File: config.mk
export PLATFORM = ihp-sg13g2
export DESIGN_NAME = gen_param_loader
export DESIGN_NICKNAME = d
export VERILOG_FILES = /design/src/rtl/gen_param_loader.sv
export SDC_FILE = /design/constraint.sdc
export NUM_CORES = 1
export LEC_CHECK = 0
export ABC_AREA = 1
export BUFFER_PORTS_ARGS = -buffer_cell sg13g2_buf_2
export CAP_MARGIN = 15
export CORE_UTILIZATION = 30
export DETAILED_ROUTE_END_ITERATION = 6
export GPL_ROUTABILITY_DRIVEN = 0
export PLACE_DENSITY = 0.58
export SLEW_MARGIN = 20
export SYNTH_ARGS = -nofsm -noshare
export SYNTH_HDL_FRONTEND = slang
export SYNTH_SLANG_ARGS = --single-unit
File: constraint.sdc
create_clock -name clk -period 1.4 [get_ports clk]
set_input_delay 0.21 -clock clk [delete_from_list [all_inputs] [get_ports clk]]
set_output_delay 0.21 -clock clk [all_outputs]
set_load 0.05 [all_outputs]
File: src/rtl/gen_param_loader.sv
// -----------------------------------------------------------------------------
// gen_param_loader
//
// Serial parameter loader for the 2-3-9 generator MLP. It takes one signed
// weight/bias word per valid/ready handshake and places it into the flat
// packed buses the combinational generator reads. The buses hold their
// values between loads. params_valid is high only while a complete set from
// the most recent load is held.
//
// Stream order: w_L2[0..NW2-1], b_L2[0..NB2-1], w_L3[0..NW3-1], b_L3[0..NB3-1].
// Word k of any bus occupies bits [(k+1)*WIDTH-1 : k*WIDTH].
//
// Optional feature (macro GEN_PARAM_CHECKSUM_EN):
//   After the last parameter word, one extra checksum word is accepted in the
//   CHECK state. That word must equal the modulo-2^WIDTH sum of all accepted
//   words. A match completes the load. A mismatch returns the FSM to IDLE and
//   sets the sticky checksum_err flag. When the macro is undefined,
//   checksum_err is tied to 0.
//
// Ports:
//   clk           rising-edge clock
//   rst_n         asynchronous active-low reset
//   load_start    one-cycle pulse; starts or restarts a load
//   in_data       parameter word (signed, WIDTH bits)
//   in_valid      in_data is valid
//   in_ready      loader accepts a word this cycle (decoded from state only)
//   w_L2, b_L2    layer-2 weights / biases, packed
//   w_L3, b_L3    layer-3 weights / biases, packed
//   params_valid  complete parameter set held
//   word_idx      index of the next word expected
//   checksum_err  sticky checksum mismatch flag
// -----------------------------------------------------------------------------
module gen_param_loader #(
   parameter int WIDTH       = 32,
   parameter int N_INPUT     = 2,
   parameter int N_NEURON_L2 = 3,
   parameter int N_NEURON_L3 = 9
) (
   input  logic                                   clk,
   input  logic                                   rst_n,
   input  logic                                   load_start,
   input  logic [WIDTH-1:0]                       in_data,
   input  logic                                   in_valid,
   output logic                                   in_ready,
   output logic [N_INPUT*N_NEURON_L2*WIDTH-1:0]     w_L2,
   output logic [N_NEURON_L2*WIDTH-1:0]             b_L2,
   output logic [N_NEURON_L2*N_NEURON_L3*WIDTH-1:0] w_L3,
   output logic [N_NEURON_L3*WIDTH-1:0]             b_L3,
   output logic                                   params_valid,
   output logic [5:0]                             word_idx,
   output logic                                   checksum_err
);

   localparam int NW2   = N_INPUT * N_NEURON_L2;
   localparam int NB2   = N_NEURON_L2;
   localparam int NW3   = N_NEURON_L2 * N_NEURON_L3;
   localparam int NB3   = N_NEURON_L3;
   localparam int TOTAL = NW2 + NB2 + NW3 + NB3;

   localparam logic [5:0] LAST_IDX = 6'(TOTAL - 1);

   typedef enum logic [1:0] {
      IDLE  = 2'd0,
      LOAD  = 2'd1,
      DONE  = 2'd2
`ifdef GEN_PARAM_CHECKSUM_EN
      ,
      CHECK = 2'd3
`endif
   } state_t;

   state_t            state_reg;
   state_t            state_next;
   logic [5:0]        word_idx_reg;
   logic              load_take;    // parameter word written this cycle
   logic [TOTAL*WIDTH-1:0] param_flat;

`ifdef GEN_PARAM_CHECKSUM_EN
   logic              check_take;   // checksum word consumed this cycle
   logic [WIDTH-1:0]  sum_reg;
   logic              err_reg;
`endif

   // ------------------------------------------------------------------
   // Next-state and output decode. A load_start always wins over a
   // coincident word, so that word is dropped rather than written into
   // the slot of the load being abandoned.
   // ------------------------------------------------------------------
   always_comb begin
      state_next = state_reg;
      in_ready   = 1'b0;
      load_take  = 1'b0;
`ifdef GEN_PARAM_CHECKSUM_EN
      check_take = 1'b0;
`endif
      case (state_reg)
         IDLE, DONE: begin
            if (load_start) begin
               state_next = LOAD;
            end
         end
         LOAD: begin
            in_ready = 1'b1;
            if (load_start) begin
               state_next = LOAD;
            end else if (in_valid) begin
               load_take = 1'b1;
               if (word_idx_reg == LAST_IDX) begin
`ifdef GEN_PARAM_CHECKSUM_EN
                  state_next = CHECK;
`else
                  state_next = DONE;
`endif
               end
            end
         end
`ifdef GEN_PARAM_CHECKSUM_EN
         CHECK: begin
            in_ready = 1'b1;
            if (load_start) begin
               state_next = LOAD;
            end else if (in_valid) begin
               check_take = 1'b1;
               state_next = (in_data == sum_reg) ? DONE : IDLE;
            end
         end
`endif
         default: state_next = IDLE;
      endcase
   end

   // ------------------------------------------------------------------
   // State register and word index
   // ------------------------------------------------------------------
   always_ff @(posedge clk or negedge rst_n) begin
      if (!rst_n) begin
         state_reg    <= IDLE;
         word_idx_reg <= '0;
      end else begin
         state_reg <= state_next;
         if (load_start) begin
            word_idx_reg <= '0;
         end else if (load_take && (word_idx_reg != LAST_IDX)) begin
            word_idx_reg <= word_idx_reg + 6'd1;
         end
`ifdef GEN_PARAM_CHECKSUM_EN
         // The index parks at TOTAL while the loader waits for the checksum.
         else if (load_take) begin
            word_idx_reg <= 6'(TOTAL);
         end
`endif
      end
   end

   // ------------------------------------------------------------------
   // One register per stream slot. Each slot register is local to its
   // generate block, so every bit of param_flat has a single driver.
   // load_start does not clear these registers. Stale words from an
   // abandoned load stay in place until the new load overwrites them.
   // ------------------------------------------------------------------
   for (genvar gi = 0; gi < TOTAL; gi++) begin : g_slot
      logic [WIDTH-1:0] slot_reg;

      always_ff @(posedge clk or negedge rst_n) begin
         if (!rst_n) begin
            slot_reg <= '0;
         end else if (load_take && (word_idx_reg == 6'(gi))) begin
            slot_reg <= in_data;
         end
      end

      assign param_flat[gi*WIDTH +: WIDTH] = slot_reg;
   end

   // The stream order matches the bus concatenation, so each bus is a
   // plain slice of the slot vector.
   assign w_L2 = param_flat[NW2*WIDTH-1 : 0];
   assign b_L2 = param_flat[(NW2+NB2)*WIDTH-1 : NW2*WIDTH];
   assign w_L3 = param_flat[(NW2+NB2+NW3)*WIDTH-1 : (NW2+NB2)*WIDTH];
   assign b_L3 = param_flat[TOTAL*WIDTH-1 : (NW2+NB2+NW3)*WIDTH];

   assign params_valid = (state_reg == DONE);
   assign word_idx     = word_idx_reg;

   // ------------------------------------------------------------------
   // Running checksum (two's-complement wrap) and sticky error flag
   // ------------------------------------------------------------------
`ifdef GEN_PARAM_CHECKSUM_EN
   always_ff @(posedge clk or negedge rst_n) begin
      if (!rst_n) begin
         sum_reg <= '0;
         err_reg <= 1'b0;
      end else if (load_start) begin
         sum_reg <= '0;
         err_reg <= 1'b0;
      end else if (load_take) begin
         sum_reg <= sum_reg + in_data;
      end else if (check_take && (in_data != sum_reg)) begin
         err_reg <= 1'b1;
      end
   end

   assign checksum_err = err_reg;
`else
   assign checksum_err = 1'b0;
`endif

endmodule

File: ihp-sg13g2_excerpts/config.mk
# Excerpt of ihp-sg13g2/config.mk
# A value set with ?= is a default, which the design's own settings replace.
export DONT_USE_CELLS += \
sg13g2_lgcp_1 \
sg13g2_sighold \
sg13g2_slgcp_1 \
sg13g2_dfrbp_2
export MIN_ROUTING_LAYER    ?= Metal2
export MAX_ROUTING_LAYER    ?= Metal5
File: ihp-sg13g2_excerpts/tech.lef
# Excerpt of ihp-sg13g2/lef/sg13g2_tech.lef
LAYER Metal2
  TYPE ROUTING ;
  DIRECTION VERTICAL ;
  PITCH 0.48 ;
  WIDTH 0.20 ;
END Metal2
LAYER Metal3
  TYPE ROUTING ;
  DIRECTION HORIZONTAL ;
  PITCH 0.42 ;
  WIDTH 0.20 ;
END Metal3
LAYER Metal4
  TYPE ROUTING ;
  DIRECTION VERTICAL ;
  PITCH 0.48 ;
  WIDTH 0.20 ;
END Metal4
LAYER Metal5
  TYPE ROUTING ;
  DIRECTION HORIZONTAL ;
  PITCH 0.42 ;
  WIDTH 0.20 ;
END Metal5
# Excerpt of ihp-sg13g2/lef/sg13g2_stdcell.lef
SITE CoreSite
  CLASS CORE ;
  SIZE 0.48 BY 3.78 ;
END CoreSite
File: ihp-sg13g2_excerpts/setRC.tcl
# Excerpt of ihp-sg13g2/setRC.tcl
# Resistance in kohm and capacitance in pF, per um of wire. Final timing uses extracted values instead.
set_layer_rc -layer Metal2 -resistance 2.53519E-03 -capacitance 1.69121E-04
set_layer_rc -layer Metal3 -resistance 1.54329E-03 -capacitance 1.82832E-04
set_layer_rc -layer Metal4 -resistance 6.31424E-04 -capacitance 1.66454E-04
set_layer_rc -layer Metal5 -resistance 6.84051E-04 -capacitance 8.57431E-05
set_wire_rc -signal -resistance 2.07259E-03 -capacitance 1.73072E-04
set_wire_rc -clock -resistance 2.48603E-03 -capacitance 1.44812E-04
File: ihp-sg13g2_excerpts/cells.lib
/* An excerpt, not the whole library; the values are those that the flow read. It holds, for a
   selection of cell families, the type with the most total area after synthesis of the first run.
   It also covers part of the worst setup path after synthesis of the first run. Some of that path's
   arcs have their delay table, in full. Further tables are examples, with their first few index
   points only. Other cells, attributes and tables are omitted. */
/* ihp-sg13g2/lib/sg13g2_stdcell_typ_1p20V_25C.lib */
library (sg13g2_stdcell_typ_1p20V_25C) {
  delay_model : table_lookup;
  capacitive_load_unit (1,pf);
  leakage_power_unit : "1pW";
  time_unit : "1ns";
  voltage_unit : "1V";
  input_threshold_pct_fall : 50;
  input_threshold_pct_rise : 50;
  nom_temperature : 25;
  nom_voltage : 1.2;
  output_threshold_pct_fall : 50;
  output_threshold_pct_rise : 50;
  slew_lower_threshold_pct_fall : 20;
  slew_lower_threshold_pct_rise : 20;
  slew_upper_threshold_pct_fall : 80;
  slew_upper_threshold_pct_rise : 80;
  operating_conditions (sg13g2_stdcell_typ_1p20V_25C) {
    process : 1;
    temperature : 25;
    voltage : 1.2;
  }
  power_lut_template (POWER_7x7ds1) {
    variable_1 : input_transition_time;
    variable_2 : total_output_net_capacitance;
  }
  lu_table_template (TIMING_DELAY_7x7ds1) {
    variable_1 : input_net_transition;
    variable_2 : total_output_net_capacitance;
  }
  power_lut_template (passive_POWER_7x1ds1) {
    variable_1 : input_transition_time;
  }
  cell (sg13g2_buf_16) {
    area : 45.36;
    cell_leakage_power : 1385.39;
    pin (X) {
      direction : "output";
      function : "A";
      timing () {
        related_pin : "A";
        timing_sense : positive_unate;
        timing_type : combinational;
        cell_fall (TIMING_DELAY_7x7ds1) {
          index_1 ("0.0186, 0.0966, 0.174, 0.3294, 0.6408, 1.263, 2.5074");
          index_2 ("0.001, 0.3744, 0.624, 1.0368, 1.728, 2.88, 4.8");
          values ( \
            "0.0631229, 0.12956, 0.165312, 0.223308, 0.320019, 0.480939, 0.749005", \
            "0.100157, 0.167888, 0.203552, 0.261638, 0.358405, 0.519348, 0.78702", \
            "0.124746, 0.194519, 0.230303, 0.288416, 0.385101, 0.546034, 0.813954", \
            "0.160312, 0.234926, 0.270804, 0.328902, 0.425571, 0.586231, 0.854067", \
            "0.208986, 0.292811, 0.329244, 0.386726, 0.482565, 0.643289, 0.910704", \
            "0.26891, 0.367907, 0.406347, 0.464199, 0.560185, 0.719694, 0.985989", \
            "0.346639, 0.465055, 0.50836, 0.569306, 0.66554, 0.826143, 1.0922" \
          );
        }
      }
    }
    pin (A) {
      direction : "input";
      capacitance : 0.0170499;
    }
  }
  cell (sg13g2_dfrbpq_1) {
    area : 48.9888;
    cell_leakage_power : 510.516;
    pin (Q) {
      direction : "output";
      function : "IQ";
    }
    pin (CLK) {
      direction : "input";
      capacitance : 0.00276968;
      internal_power () {
        rise_power (passive_POWER_7x1ds1) {
          index_1 ("0.0186, 0.0966, 0.174");
          values ( \
            "0.0110468, 0.0106605, 0.0106869" \
          );
        }
      }
    }
    pin (D) {
      direction : "input";
      capacitance : 0.00141962;
    }
    pin (RESET_B) {
      direction : "input";
      capacitance : 0.00508666;
    }
    ff (IQ,IQN) {
      clear : "RESET_B'";
      clocked_on : "CLK";
      next_state : "D";
    }
  }
  cell (sg13g2_inv_1) {
    area : 5.4432;
    cell_leakage_power : 63.0032;
    pin (Y) {
      direction : "output";
      function : "!(A)";
    }
    pin (A) {
      direction : "input";
      capacitance : 0.00286745;
    }
  }
  cell (sg13g2_inv_2) {
    area : 7.2576;
    pin (Y) {
      direction : "output";
      function : "!(A)";
      timing () {
        related_pin : "A";
        timing_sense : negative_unate;
        timing_type : combinational;
        cell_rise (TIMING_DELAY_7x7ds1) {
          index_1 ("0.0186, 0.0966, 0.174, 0.3294, 0.6408, 1.263, 2.5074");
          index_2 ("0.001, 0.0468, 0.078, 0.1296, 0.216, 0.36, 0.6");
          values ( \
            "0.0178818, 0.0843021, 0.127549, 0.198992, 0.318416, 0.517816, 0.849262", \
            "0.0336635, 0.126716, 0.171697, 0.243441, 0.362913, 0.562381, 0.893961", \
            "0.0413265, 0.160105, 0.210484, 0.285225, 0.40538, 0.604393, 0.936297", \
            "0.0504743, 0.212087, 0.275556, 0.362528, 0.490817, 0.692684, 1.02415", \
            "0.0607632, 0.287058, 0.372857, 0.486796, 0.641531, 0.862875, 1.20346", \
            "0.0707555, 0.383972, 0.507, 0.661913, 0.86813, 1.14253, 1.5285", \
            "0.0768273, 0.504002, 0.678295, 0.903117, 1.18919, 1.56176, 2.05379" \
          );
        }
      }
    }
    pin (A) {
      direction : "input";
      capacitance : 0.00567488;
    }
  }
  cell (sg13g2_nand2_1) {
    area : 7.2576;
    cell_leakage_power : 81.2456;
    pin (Y) {
      direction : "output";
      function : "!(A*B)";
    }
    pin (A) {
      direction : "input";
      capacitance : 0.00288593;
    }
    pin (B) {
      direction : "input";
      capacitance : 0.00297812;
    }
  }
  cell (sg13g2_nand2_2) {
    area : 10.8864;
    pin (Y) {
      direction : "output";
      function : "!(A*B)";
      timing () {
        related_pin : "A";
        timing_sense : negative_unate;
        timing_type : combinational;
        cell_fall (TIMING_DELAY_7x7ds1) {
          index_1 ("0.0186, 0.0966, 0.174, 0.3294, 0.6408, 1.263, 2.5074");
          index_2 ("0.001, 0.0468, 0.078, 0.1296, 0.216, 0.36, 0.6");
          values ( \
            "0.027759, 0.128487, 0.194985, 0.3049, 0.488909, 0.795165, 1.30555", \
            "0.0486642, 0.169885, 0.237191, 0.347275, 0.531201, 0.837848, 1.34838", \
            "0.0604594, 0.205843, 0.277278, 0.388975, 0.572965, 0.879277, 1.39052", \
            "0.0763355, 0.262417, 0.345925, 0.467489, 0.655471, 0.962134, 1.4726", \
            "0.099341, 0.346731, 0.452737, 0.598365, 0.809961, 1.12933, 1.64114", \
            "0.131764, 0.467953, 0.607116, 0.796369, 1.05556, 1.42464, 1.97195", \
            "0.178595, 0.631576, 0.82412, 1.07624, 1.41814, 1.88283, 2.53313" \
          );
        }
      }
    }
    pin (A) {
      direction : "input";
      capacitance : 0.00559162;
    }
    pin (B) {
      direction : "input";
      capacitance : 0.00571313;
    }
  }
  cell (sg13g2_o21ai_1) {
    area : 9.072;
    cell_leakage_power : 126.64;
    pin (Y) {
      direction : "output";
      function : "!((A1+A2)*B1)";
      internal_power () {
        related_pin : "B1";
        rise_power (POWER_7x7ds1) {
          index_1 ("0.0186, 0.0966");
          index_2 ("0.001, 0.0234");
          values ( \
            "0.00172614, 0.00224959", \
            "0.00156982, 0.00200902" \
          );
        }
      }
    }
    pin (A1) {
      direction : "input";
      capacitance : 0.00337155;
    }
    pin (A2) {
      direction : "input";
      capacitance : 0.0033406;
    }
    pin (B1) {
      direction : "input";
      capacitance : 0.00320963;
    }
  }
}
# After elaboration in Yosys (flattened, before gate mapping)
# Cells that the tools add are included.
# word_totals
ff_bits	1448
input_bits	36
output_inout_bits	1449
# op_classes
addsub	1
n_eq_ne	50
muxes	11
n_reduce_logical	51
# ops
op	n
6-bit by 5-bit == test with 1-bit output, second input constant	16
6-bit == test, second input constant	13
6-bit by 4-bit == test with 1-bit output, second input constant	8
1-bit logical AND	46
6-bit by 3-bit == test with 1-bit output, second input constant	4
6-bit by 2-bit == test with 1-bit output, second input constant	2
6-bit 2-to-1 mux	2
2-bit 2-to-1 mux	4
6-bit by 1-bit adder with 6-bit output, second input constant	1
6-bit by 1-bit == test with 1-bit output, second input constant	1
6-bit zero test	1
3-bit != test, second input constant	2
6-bit != test, second input constant	1
1-bit 2-to-1 mux	4
2-bit case mux with 2 select lines	1
3-bit AND reduction	1
2-bit by 1-bit == test with 1-bit output, second input constant	1
2-bit == test, second input constant	1
2-bit zero test	1
2-bit != test, second input constant	1
2-bit nonzero test	1
2-bit OR reduction	1

# Depth between registers and ports, before layout
# Gate-level depths: netlist of the first run.
# depth
word_depth	6
mapped_depth	11
mapped_depth_nobuf	8

# Least setup slack after synthesis of the first run
# OpenSTA, ideal clock, no wires.
# synth_path
path_kind	register to register
from	reg word_idx_reg[3], in the netlist word_idx[3]
to	reg g_slot[12].slot_reg[23]
setup_ns	0.126
arrival_time_ns	1.125
required_time_ns	1.274
setup_slack_ns	0.148
path_stages_with_launch	11
period_less_slack_ns	1.252
cell_sequence	dfrbpq_1 buf_16 nand2_2 inv_2 nand2_1 inv_1 nand3_1 buf_8 buf_16 nand2_1 o21ai_1
# synth_between
elab_chain_len	2
# synth_rtl
item	line_no	rtl
start: declaration	74	logic [5:0] word_idx_reg;
start signal: assignment	144	word_idx_reg <= word_idx_reg + 6'd1;
6-bit by 4-bit == test with 1-bit output	167	end else if (load_take && (word_idx_reg == 6'(gi))) begin
1-bit logical AND	167	
end signal: assignment	168	slot_reg <= in_data;
end: declaration	162	logic [WIDTH-1:0] slot_reg;
# Every way passes these cells.
# A chain may end at the register's enable or synchronous reset.

# Worst setup path in the final report of the first run
# layout_path
from	in load_start
to	reg g_slot[19].slot_reg[30]
# layout_between
elab_chain_len	3
# layout_rtl
item	line_no	rtl
start: declaration	41	input logic load_start,
1-bit 2-to-1 mux	104	if (load_start) begin
1-bit 2-to-1 mux	96	case (state_reg)
1-bit logical AND	167	
end signal: assignment	168	
end: declaration	162	
# Every way passes these cells.

# Use of the excerpt's cells after synthesis of the first run
# synth_cell_usage
lib_cell	n	total_area_um2
dfrbpq_1	1448	70935.8
o21ai_1	1443	13090.9
buf_16	249	11294.6
nand2_1	1334	9681.6
nand2_2	141	1535.0
inv_1	39	212.3
inv_2	2	14.5
types not in the excerpt (19)	318	3715.9
all cells	4974	110480.6

# Worst setup path after synthesis of the first run, arc by arc
# OpenSTA, ideal clock, no wires.
# synth_path_start
path_kind	register to register
launch_clock_arrival_ns	0.0000
# synth_arcs
lib_cell	arc	edges	input_slew_ns	fanout	output_load_pF	arc_delay_ns	out_arrival_ns
dfrbpq_1	CLK -> Q	rise -> rise	0.0000	2	0.0673	0.3347	0.3347
buf_16	A -> X	rise -> rise	0.2792	7	0.0375	0.1499	0.4846
nand2_2	A -> Y	rise -> fall	0.0355	5	0.0203	0.0766	0.5612
inv_2	A -> Y	fall -> rise	0.0733	1	0.0029	0.0325	0.5938
nand2_1	A -> Y	rise -> fall	0.0243	2	0.0057	0.0517	0.6455
inv_1	A -> Y	fall -> rise	0.0466	3	0.0122	0.0637	0.7091
nand3_1	C -> Y	rise -> fall	0.0612	1	0.0084	0.1171	0.8262
buf_8	A -> X	fall -> fall	0.0951	10	0.1120	0.1392	0.9654
buf_16	A -> X	fall -> fall	0.0583	10	0.0291	0.0870	1.0524
nand2_1	A -> Y	fall -> rise	0.0228	1	0.0033	0.0305	1.0830
o21ai_1	B1 -> Y	rise -> fall	0.0547	1	0.0014	0.0421	1.1251
# synth_capture
arrival_time_ns	1.1251
required_time_ns	1.2736
setup_slack_ns	0.1485

==> qor.txt, run 1 <==
Run status: finished, violations left
Failing checks: max-fanout violations, negative setup slack
Register area: 70,900 um2
Buf+Inv Stages, Crit Path: 8
Sequential Power Share: 0.568
Port-buffer cells: 1,483
Max-fanout violation count: 6
Xor/xnor share of the synthesized area: 0
TritonCTS clock tree: done
Global-route usage over all layers: 0.110
Synth top area share: 0.642
Syn avg cell area: 22.2 um2
Crit path cell chain: dlygate4sd3_1, buf_2, inv_4, nand2_2, nor3_2, buf_8, buf_16, nand3_1, buf_8, buf_16, buf_16, o21ai_1
Gate power share: 0.057
Vias: 48,200
Maxcap violations: 0
Non-filler cells, final: 7,633
# IOs: 1,485
CP Capture Type: flip-flop
Cell taking the most area after synthesis: dfrbpq_1
1st-pass router iterations: 5
Drt initial violations: 3,302
Worst Hold Class: in2reg
Unique masters post-synth: 26
Yosys warning count: 1
Yosys reg bits: 1,448
Nets: 7,648
Largest net degree at the start of global routing: 17
Final period util: 1.10
Syn Std Cell Area: 110,000 um2
Clk sink count: 1,448
Initial core utilization: 0.301
CP Class: in2reg
DIE WIDTH: 642 um
Clock Power Share: 0.375
F_max: 651 MHz
Clock Pin Slew Worst Setup and Hold Paths: 0.02 ns
Top area cells in the synthesized netlist: dfrbpq_1, o21ai_1, buf_16
Post-synthesis mux area share: 0
Compound-Gate Fraction of Synth Area: 0.119
Slew Viols, Final: 0
Global-route wire length before repair: 487,000 um
Sw Share: 0.176
Final Setup Violations: 752
Die ar.: 412,000 um2
Final WL: 368,000 um
Crit path max-delay cell type: dlygate4sd3_1
Arr. time, crit path: 1.84 ns
Most frequent cells in the layout: buf_2, o21ai_1, dfrbpq_1, nand2_1, buf_1
Syn Nets: 5,010
Worst VDD drop: 19.5 mV
Clk_skew: 0.0183 ns
Worst relative slew slack: 0.855
Register area share after synthesis: 0.642
Setup crit start kind: primary input
Area of the core: 367,000 um2
Largest register FFs: 1,440
Fillers: 22,000
Mapped Cells: 4,974
Vias per inst: 6.32
Clock latency on the worst-skew pair: 0.46 ns
Most frequent CP cell: buf_16
CTS buffer count: 231
Row count: 160
CTS Root Cell: buf_16
Total power divided by cell area: 711 nW/um2
Leakage Power: 15,200 nW
RSZ-0062 raised after global routing: yes
DRC viols: 0
Most common cell after layout, fill and taps aside: buf_2
Post-route setup TNS: -40.63 ns
Multi-input gate area: 25,200 um2
Final ANT Viol Nets: 0
Cell-internal power: 84.0 mW
DP Wirelength: 297,000 um
CP required: 1.70 ns
Largest family of logic cells by synthesized area: buffers and inverters
Total gr overflow: 0
Critical path fanouts, max: 6
Worst slew pin tran: 0.363 ns
Vias in the first global route: 48,200
Ratio of cells with drive above 1 in the final layout: 0.375
Psw: 17.9 mW
Dpl cells: 7,269
Detailed-route wire length per cell: 48.2 um
Min cycle time layout: 1.54 ns
Endpoints failing hold: 0
Fin worst setup slack: -0.136 ns
Max incr delay on CP: 0.39 ns
Tap Count: 0
H-Tree Depth: 5
Initial antenna violation count: 6
Die Y: 642 um
Area grow syn2layout: 29.7%
Simple-gate area share of the yosys netlist: 0.107
Cell family with most CP delay: buffers and inverters
Clk buf depth: 4
-- what timing repair did --
item | CTS | global route
hold buffers | 23 | 1
setup endpoints to repair | 695 | 1057
endpoints found under the hold margin | 63 | 2
pin swaps | 30 | 31
resized for setup | 284 | 194
setup buffers | 54 | 40
-- path summary, 6_finish.rpt --
| kind | slack, ns | depth (start not counted) | from | endpoint |
|---|---|---|---|---|
| worst min-delay path | 0.13 | 4 | in_data[14] | g_slot[32].slot_reg[14]$_DFFE_PN0P_ |
| max in group asynchronous | 0.14 | 7 | rst_n | g_slot[13].slot_reg[9]$_DFFE_PN0P_ |
| worst max register to register | -0.02 | 10 | state_reg[1]$_DFFE_PN0P_ | g_slot[19].slot_reg[30]$_DFFE_PN0P_ |
| min in group asynchronous | 0.58 | 3 | rst_n | g_slot[7].slot_reg[20]$_DFFE_PN0P_ |
| worst min register to register | 0.28 | 2 | g_slot[18].slot_reg[6]$_DFFE_PN0P_ | g_slot[18].slot_reg[6]$_DFFE_PN0P_ |
| worst max-delay path | -0.14 | 12 | load_start | g_slot[19].slot_reg[30]$_DFFE_PN0P_ |
-- stage by stage --
stage               power [mW]  instance area [um2]  utilization  hold slack, ns  setup slack (ns)
global route               104               143000        0.391        0.000406            -0.159
floorplan                 60.7               110000            -           0.307             0.148
finish                     102               143000        0.391           0.134            -0.136
CTS                        102               141000        0.384         0.00310            -0.108
global placement          63.9               126000        0.344           0.276            -0.239
detailed placement        64.0               126000        0.344           0.279            -0.268
-- synth_stat cells --
cell           instances
inv_8                  1
tielo                  1
nor2_1                10
inv_1                 39
and2_1                 2
dfrbpq_1            1448
nand2b_1               2
buf_1                153
nand2_2              141
o21ai_1             1443
inv_2                  2
buf_8                 61
dlygate4sd2_1          4
nor3_2                 4
inv_16                 1
buf_4                 24
nand2_1             1334
nor2b_1                3
and3_1                 1
inv_4                  4
a21oi_1                2
nand3_1               36
nor2_2                 7
buf_16               249
nand4_1                1
a22oi_1                1
-- cell families (layout without fill, tap and decap cells) --
kind of cell           Yosys count  after routing
AOI/OAI and AO/OA             1446           1446
buffers and inverters          538           3186
other                            1             12
DFF                           1448           1448
and+or+nand+nor               1541           1541
-- tightest hold or removal path: stages --
cell and delay (ns):
buf_2 0.06, inv_1 0.06, buf_8 0.12, o21ai_1 0.08
-- power groups by stage --
stage               sequential (mW)  clock (mW)  combinational, mW
detailed placement             58.3           0               5.67
global route                   57.9        39.7               6.10
global placement               58.3           0               5.61
finish                         57.9        38.2               5.79
floorplan                      59.7           0              0.967
CTS                            57.9        38.2               5.77
-- metal layers --
layer	global-route usage	vias up	routed length, um	part of all wire
Metal5	0.000505	-	761	0.0021
Metal2	0.243	23900	174000	0.47
Metal4	0.00257	32	11600	0.032
Metal3	0.197	1296	182000	0.49
Metal1	-	23000	-	-
-- final cells by class --
cell class	count	share of cell area
Antenna cell	11	0.000418
Clock buffer	242	0.0766
Clock inverter	1	0.0000506
Inverter	47	0.00228
Multi-Input combinational cell	2987	0.176
Sequential cell	1448	0.495
Tie cell	1	0.0000506
Timing Repair Buffer	2896	0.250
(Power assumes the default switching activity.)
==> run 2, diff against run 1 <==
ABC_AREA = not set   (was 1)
==> run 2 against run 1 <==
Effect of this change: the flow still finishes with violations (max-fanout violations, negative setup slack); via count down 24%; combinational power up 12%; register-to-register slack about the same; critical path type unchanged; non-clock buffer count down 392; setup slack better by 0.068 ns; sequential power up 0.7%; core utilization up 0.75 points.
==> qor.txt, run 2 <==
DIE WIDTH: 624 um (-2.7%)
Max-fanout violation count: 3 (-3)
Most frequent CP cell: buf_2
Non-filler cells, final: 5,754 (-25%)
# IOs: 1,485 (unchanged)
Worst Hold Class: in2reg
Total power divided by cell area: 749 nW/um2 (+5.4%)
CP Capture Type: flip-flop
CP required: 1.73 ns (+0.03 ns)
R2R cell count: 10 (unchanged)
Mapped Cells: 3,358 (-32%)
Clk_skew: 0.0146 ns (-0.00374 ns)
Largest register FFs: 1,440 (unchanged)
Largest net degree at the start of global routing: 17 (unchanged)
Metal4 routed WL: 5120 um (-56%)
Ratio of cells with drive above 1 in the final layout: 0.413 (+0.0380)
TritonCTS clock tree: done
DP Wirelength: 278,000 um (-6.4%)
Syn Nets: 3,394 (-32%)
Area grow syn2layout: 31.9%
Register area share after synthesis: 0.681 (+0.0387)
Worst slew pin tran: 0.394 ns (+0.0316 ns)
Leakage Power: 14,300 nW (-5.9%)
WL Metal2: 169,000 um (-2.7%)
Clk sink count: 1,448 (unchanged)
Most common cell after layout, fill and taps aside: buf_2
1st-pass router iterations: 5 (unchanged)
Global-route wire length before repair: 446,000 um (-8.3%)
Worst VDD drop: 24.0 mV (+23%)
Tap Count: 0 (unchanged)
Unique masters post-synth: 29 (+12%)
Maxcap violations: 0 (unchanged)
Vias: 36,600 (-24%)
RSZ-0062 raised after global routing: yes
Min cycle time layout: 1.47 ns (-0.0676 ns)
Syn avg cell area: 31.0 um2 (+40%)
Run status: finished, violations left
Final Setup Violations: 285 (-62%)
H-Tree Depth: 5 (unchanged)
Global-route usage over all layers: 0.110 (-0.000361)
CTS Root Cell: buf_16
Crit path max-delay cell type: dlygate4sd3_1
F_max: 681 MHz (+4.6%)
Hold endpoint: g_slot[17].slot_reg[18]$_DFFE_PN0P_
Hold Path Origin: in_data[18]
Metal3 WL post-DR: 171,000 um (-5.9%)
Failing checks: max-fanout violations, negative setup slack
WHS Path Cells: 3 (-1)
Die ar.: 390,000 um2 (-5.4%)
CTS buffer count: 231 (unchanged)
Reg2reg end: g_slot[31].slot_reg[2]$_DFFE_PN0P_
Commonest cells post-synth: dfrbpq_1, mux2_1, buf_1
Endpoints failing hold: 0 (unchanged)
Nets: 5,772 (-25%)
Detailed-route wire length per cell: 60.0 um (+25%)
Critical path fanouts, max: 8 (+2)
Top area cells in the synthesized netlist: dfrbpq_1, mux2_1, buf_8
Die Y: 624 um (-2.7%)
Port-buffer cells: 1,483 (unchanged)
Vias per inst: 6.35 (+0.52%)
Crit path cell chain: dlygate4sd3_1, buf_2, nand2b_2, nor4_2, buf_2, buf_8, and2_1, buf_8, buf_2, buf_2, mux2_1
Dpl cells: 5,430 (-25%)
Drt initial violations: 2,060 (-38%)
Total gr overflow: 0 (unchanged)
Row count: 155 (-3.1%)
Fin worst setup slack: -0.0688 ns (+0.0676 ns)
Critical R2R Launch: state_reg[1]$_DFFE_PN0P_
Slew Viols, Final: 0 (unchanged)
Clock Pin Slew Worst Setup and Hold Paths: 0.02 ns (about the same)
Arr. time, crit path: 1.80 ns (-0.04 ns)
Most frequent cells in the layout: buf_2, dfrbpq_1, mux2_1, buf_1, buf_16
Max incr delay on CP: 0.37 ns (-0.02 ns)
Fin area: 137,000 um2 (-4.1%)
Setup crit start kind: primary input
R2R Setup Slk: -0.03 ns (about the same)
Placed inst area: 124,000 um2 (-1.3%)
Crit path from: load_start
Ys flop type: dfrbpq_1
Synth top area share: 0.681 (+0.0387)
Final WL: 345,000 um (-6.1%)
Syn Std Cell Area: 104,000 um2 (-5.7%)
Clk buf depth: 4 (unchanged)
Worst relative slew slack: 0.843 (-0.0126)
Core Util, Final: 0.398 (+0.00755)
Initial core utilization: 0.302 (+0.000653)
Final ANT Viol Nets: 0 (unchanged)
Most common cell in the netlist: dfrbpq_1
CP Class: in2reg
Yosys reg bits: 1,448 (unchanged)
Initial antenna violation count: 10 (+4)
Vias in the first global route: 39,800 (-17%)
Final period util: 1.05 (-0.0483)
Yosys warning count: 1 (unchanged)
Area of the core: 345,000 um2 (-5.9%)
Clock latency on the worst-skew pair: 0.46 ns (about the same)
Cell taking the most area after synthesis: dfrbpq_1
DRC viols: 0 (unchanged)
## run 2: per-stage QoR
stage                     TNS (ns)  setup WS [ns]  power (mW)  hold WS [ns]
after floorplan                  0         0.0763        61.8         0.307
final                        -5.35        -0.0688         103         0.130
after detailed placement   -142.41         -0.261        65.3         0.309
after CTS                   -0.227        -0.0163         103       0.00846
after global routing        -20.10         -0.129         105       0.00541
after global placement     -148.98         -0.256        65.2         0.308
## run 2: critical path, delay by kind of cell
family / cells / cell delay [ns]
simple gates: 3 / 0.44
mux: 1 / 0.15
buf+inv: 7 / 1.00
## run 2: power breakdown
part	internal, mW	switching [mW]
combinational	1.96	4.55
sequential	57.7	0.606
clock	25.1	13.1
total	84.8	18.2
## run 2: layout make-up
cell class	instances	area, um2
clock buffers	242	11000
multi-input cells	1545	27300
inverters	5	34.5
tie cells	1	7.26
clock inverters	3	20.0
flip-flops and latches	1448	70900
repair buffers	2504	28200
diodes	6	32.7
fillers	19700	208000
## run 2: timing repair
action	CTS	global route
pin swaps	6	4
hold buffers	23	5
setup buffers	20	28
resized for setup	64	77
gates cloned	0	0
endpoints found under the setup margin	952	472
endpoints found under the hold margin	64	10
## run 2: how the worst max path moves through the flow
stage | slack, ns | depth (start not counted) | end
after floorplan | 0.08 | 8 | g_slot[12].slot_reg[10]$_DFFE_PN0P_
after global placement | -0.26 | 8 | g_slot[0].slot_reg[27]$_DFFE_PN0P_
after detailed placement | -0.26 | 9 | g_slot[11].slot_reg[30]$_DFFE_PN0P_
after CTS | -0.02 | 9 | g_slot[19].slot_reg[17]$_DFFE_PN0P_
after global routing | -0.13 | 10 | g_slot[31].slot_reg[30]$_DFFE_PN0P_
final | -0.07 | 11 | g_slot[31].slot_reg[2]$_DFFE_PN0P_
## run 2: logic make-up (layout without fill, tap and decap cells)
family | Yosys count | in the layout | synth area share
other cells | 1 | 7 | 0.0000696
buf+inv | 364 | 2754 | 0.0585
flops | 1448 | 1448 | 0.681
simple gates | 95 | 95 | 0.00878
mux | 1441 | 1441 | 0.251
compound gates | 4 | 4 | 0.000348
xor+xnor | 5 | 5 | 0.000696
## run 2: metal layers
metal   up-vias  GRT usage  part of all wire
Metal1    17700          -                 -
Metal2    18400      0.241              0.49
Metal3      473      0.197              0.49
Metal4        4    0.00219             0.015
Metal5        -   0.000200           0.00060
==> run 3, diff against run 2 <==
BUFFER_PORTS_ARGS = not set   (was -buffer_cell sg13g2_buf_2)
DONT_BUFFER_PORTS = 1   (was not set)
PLACE_DENSITY = 0.53   (was 0.58)
==> run 3 against run 2 <==
Effect of this change: the run ends with negative hold slack, max-fanout violations, negative setup slack unresolved; flip-flop and latch count stayed put; clock-buffer cell count shrank 1; clock power barely moved; hold slack worse by 0.18 ns; routed wire length is 2.2% higher; total power decreased by 0.91%; via count down 12%; global-route usage is 0.16 points lower.
==> qor.txt, run 3 (synthesis gave the netlist of run 2 again) <==
Run status: finished, violations left
Failing checks: negative hold slack, max-fanout violations, negative setup slack
Slew Viols, Final: 0 (unchanged)
Min cycle time layout: 1.58 ns (+0.111 ns)
Multi-input gate area: 27,300 um2 (about the same)
F_max: 633 MHz (-7.1%)
Largest register FFs: 1,440 (unchanged)
Dpl cells: 3,651 (-33%)
Non-filler cells, final: 4,246 (-26%)
Post-route setup TNS: -14.06 ns (-8.71 ns)
Crit path cell chain: dlygate4sd3_1, buf_1, buf_1, buf_1, mux2_1
CTS buffer count: 231 (unchanged)
Leakage Power: 14,900 nW (+4.0%)
Setup crit start kind: primary input
Initial antenna violation count: 27 (+17)
Area grow syn2layout: 22.5%
Maxcap violations: 0 (unchanged)
Overall Power: 102 mW (-0.91%)
DP Wirelength: 243,000 um (-13%)
Worst VDD drop: 8.85 mV (-63%)
Tap Count: 0 (unchanged)
Final WL: 353,000 um (+2.2%)
CP Capture Type: flip-flop
CP required: 1.74 ns (about the same)
Max incr delay on CP: 0.42 ns (+0.05 ns)
Vias: 32,100 (-12%)
Initial core utilization: 0.302 (unchanged)
Most frequent cells in the layout: dfrbpq_1, mux2_1, buf_1, buf_16, buf_8
Clk sink count: 1,448 (unchanged)
CTS Root Cell: buf_16
Nets: 4,241 (-27%)
Clk_skew: 0.0229 ns (+0.00833 ns)
Global-route usage over all layers: 0.108 (-0.00159)
RSZ-0062 raised after global routing: yes
Row count: 155 (unchanged)
Fin worst setup slack: -0.180 ns (-0.111 ns)
DRC viols: 0 (unchanged)
Worst relative slew slack: 0.707 (-0.136)
Arr. time, crit path: 1.92 ns (+0.12 ns)
Buf+Inv Stages, Crit Path: 4 (-3)
1st-pass router iterations: 5 (unchanged)
DIE WIDTH: 624 um (unchanged)
R2R cell count: 10 (unchanged)
Clock Pin Slew Worst Setup and Hold Paths: 0.03 ns (about the same)
H-Tree Depth: 5 (unchanged)
Final period util: 1.13 (+0.0796)
Endpoints failing hold: 55 (+55)
Largest net degree at the start of global routing: 46 (+29)
Vias per inst: 7.56 (+19%)
Global-route wire length before repair: 426,000 um (-4.5%)
Max-fanout violation count: 24 (+21)
Register area: 70,900 um2 (unchanged)
Detailed-route wire length per cell: 83.1 um (+39%)
Critical path fanouts, max: 15 (+7)
Fillers: 19,800 (+0.010%)
Cell family with most CP delay: buffers and inverters
CP Depth: 5 (-6)
Port-buffer cells: 0 (-100%)
Clk buf depth: 4 (unchanged)
Drt initial violations: 2,107 (+2.3%)
Crit path max-delay cell type: buf_1
Worst hold slack: -0.0499 ns (-0.180 ns)
Total power divided by cell area: 800 nW/um2 (+6.7%)
CP Class: in2reg
# IOs: 1,485 (unchanged)
Clock latency on the worst-skew pair: 0.47 ns (about the same)
Worst slew pin tran: 0.735 ns (+0.341 ns)
Vias in the first global route: 32,400 (-18%)
TritonCTS clock tree: done
Ratio of cells with drive above 1 in the final layout: 0.178 (-0.235)
WHS Path Cells: 1 (-2)
Area of the core: 345,000 um2 (unchanged)
Final Setup Violations: 366 (+28%)
Final ANT Viol Nets: 0 (unchanged)
Worst Hold Class: in2reg
Total gr overflow: 0 (unchanged)
Most common cell after layout, fill and taps aside: dfrbpq_1
Die ar.: 390,000 um2 (unchanged)
Most frequent CP cell: buf_1
Place WS: -1.08 ns (-0.816 ns)
Die Y: 624 um (unchanged)
==> run 3: cell count changes in the layout (fill, tap and decap cells not counted), sizes merged <==
cell         previous run  this run
buf                  2718      1147
antennanp               6        29
dlygate4sd3            28        65
dlygate4sd2             0         2
inv                     8         9
==> run 3: per-stage QoR <==
step / instance area (um2) / utilization
3_5_place_dp: 107000 / 0.310
4_1_cts: 123000 / 0.358
2_1_floorplan: 104000 / -
6_report: 128000 / 0.370
5_1_grt: 128000 / 0.370
3_3_place_gp: 107000 / 0.310
==> run 3: report_power, final <==
part	internal (mW)	switching, mW
registers	57.7	3.22
clock network	25.1	13.1
logic	1.16	1.79
==> run 3: final timing paths <==
kind                                                        to  slack, ns                      from
min in group asynchronous  g_slot[29].slot_reg[29]$_DFFE_PN0P_       0.10                     rst_n
setup / recovery           g_slot[42].slot_reg[30]$_DFFE_PN0P_      -0.18               in_data[30]
hold reg to reg                       state_reg[1]$_DFFE_PN0P_       0.39  state_reg[0]$_DFFE_PN0P_
hold / removal              g_slot[39].slot_reg[7]$_DFFE_PN0P_      -0.05                in_data[7]
setup reg to reg           g_slot[11].slot_reg[16]$_DFFE_PN0P_      -0.07  state_reg[1]$_DFFE_PN0P_
max in group asynchronous  g_slot[36].slot_reg[22]$_DFFE_PN0P_      -0.03                     rst_n
==> run 3: final cells by class <==
type	count	share of cell area
Sequential cell	1448	0.556
Antenna cell	29	0.00124
Timing Repair Buffer	973	0.143
Tie cell	1	0.0000569
Multi-Input combinational cell	1545	0.214
Clock inverter	4	0.000227
Inverter	5	0.000270
Clock buffer	241	0.0857
==> run 3: what timing repair did <==
| action | in CTS | in global routing |
|---|---|---|
| setup endpoints to repair | 1354 | 1409 |
| setup buffers | 137 | 64 |
| pin swaps | 12 | 3 |
| hold buffers | 43 | 41 |
| gates resized for setup | 295 | 204 |
| hold endpoints to repair | 862 | 507 |
==> run 3: routing by layer <==
layer / track usage / vias to the layer above / wire length [um]
Metal3: 0.195 / 711 / 175000
Metal5: 0 / - / 655
Metal1: - / 14600 / -
Metal2: 0.238 / 16700 / 171000
Metal4: 0.00174 / 92 / 7160
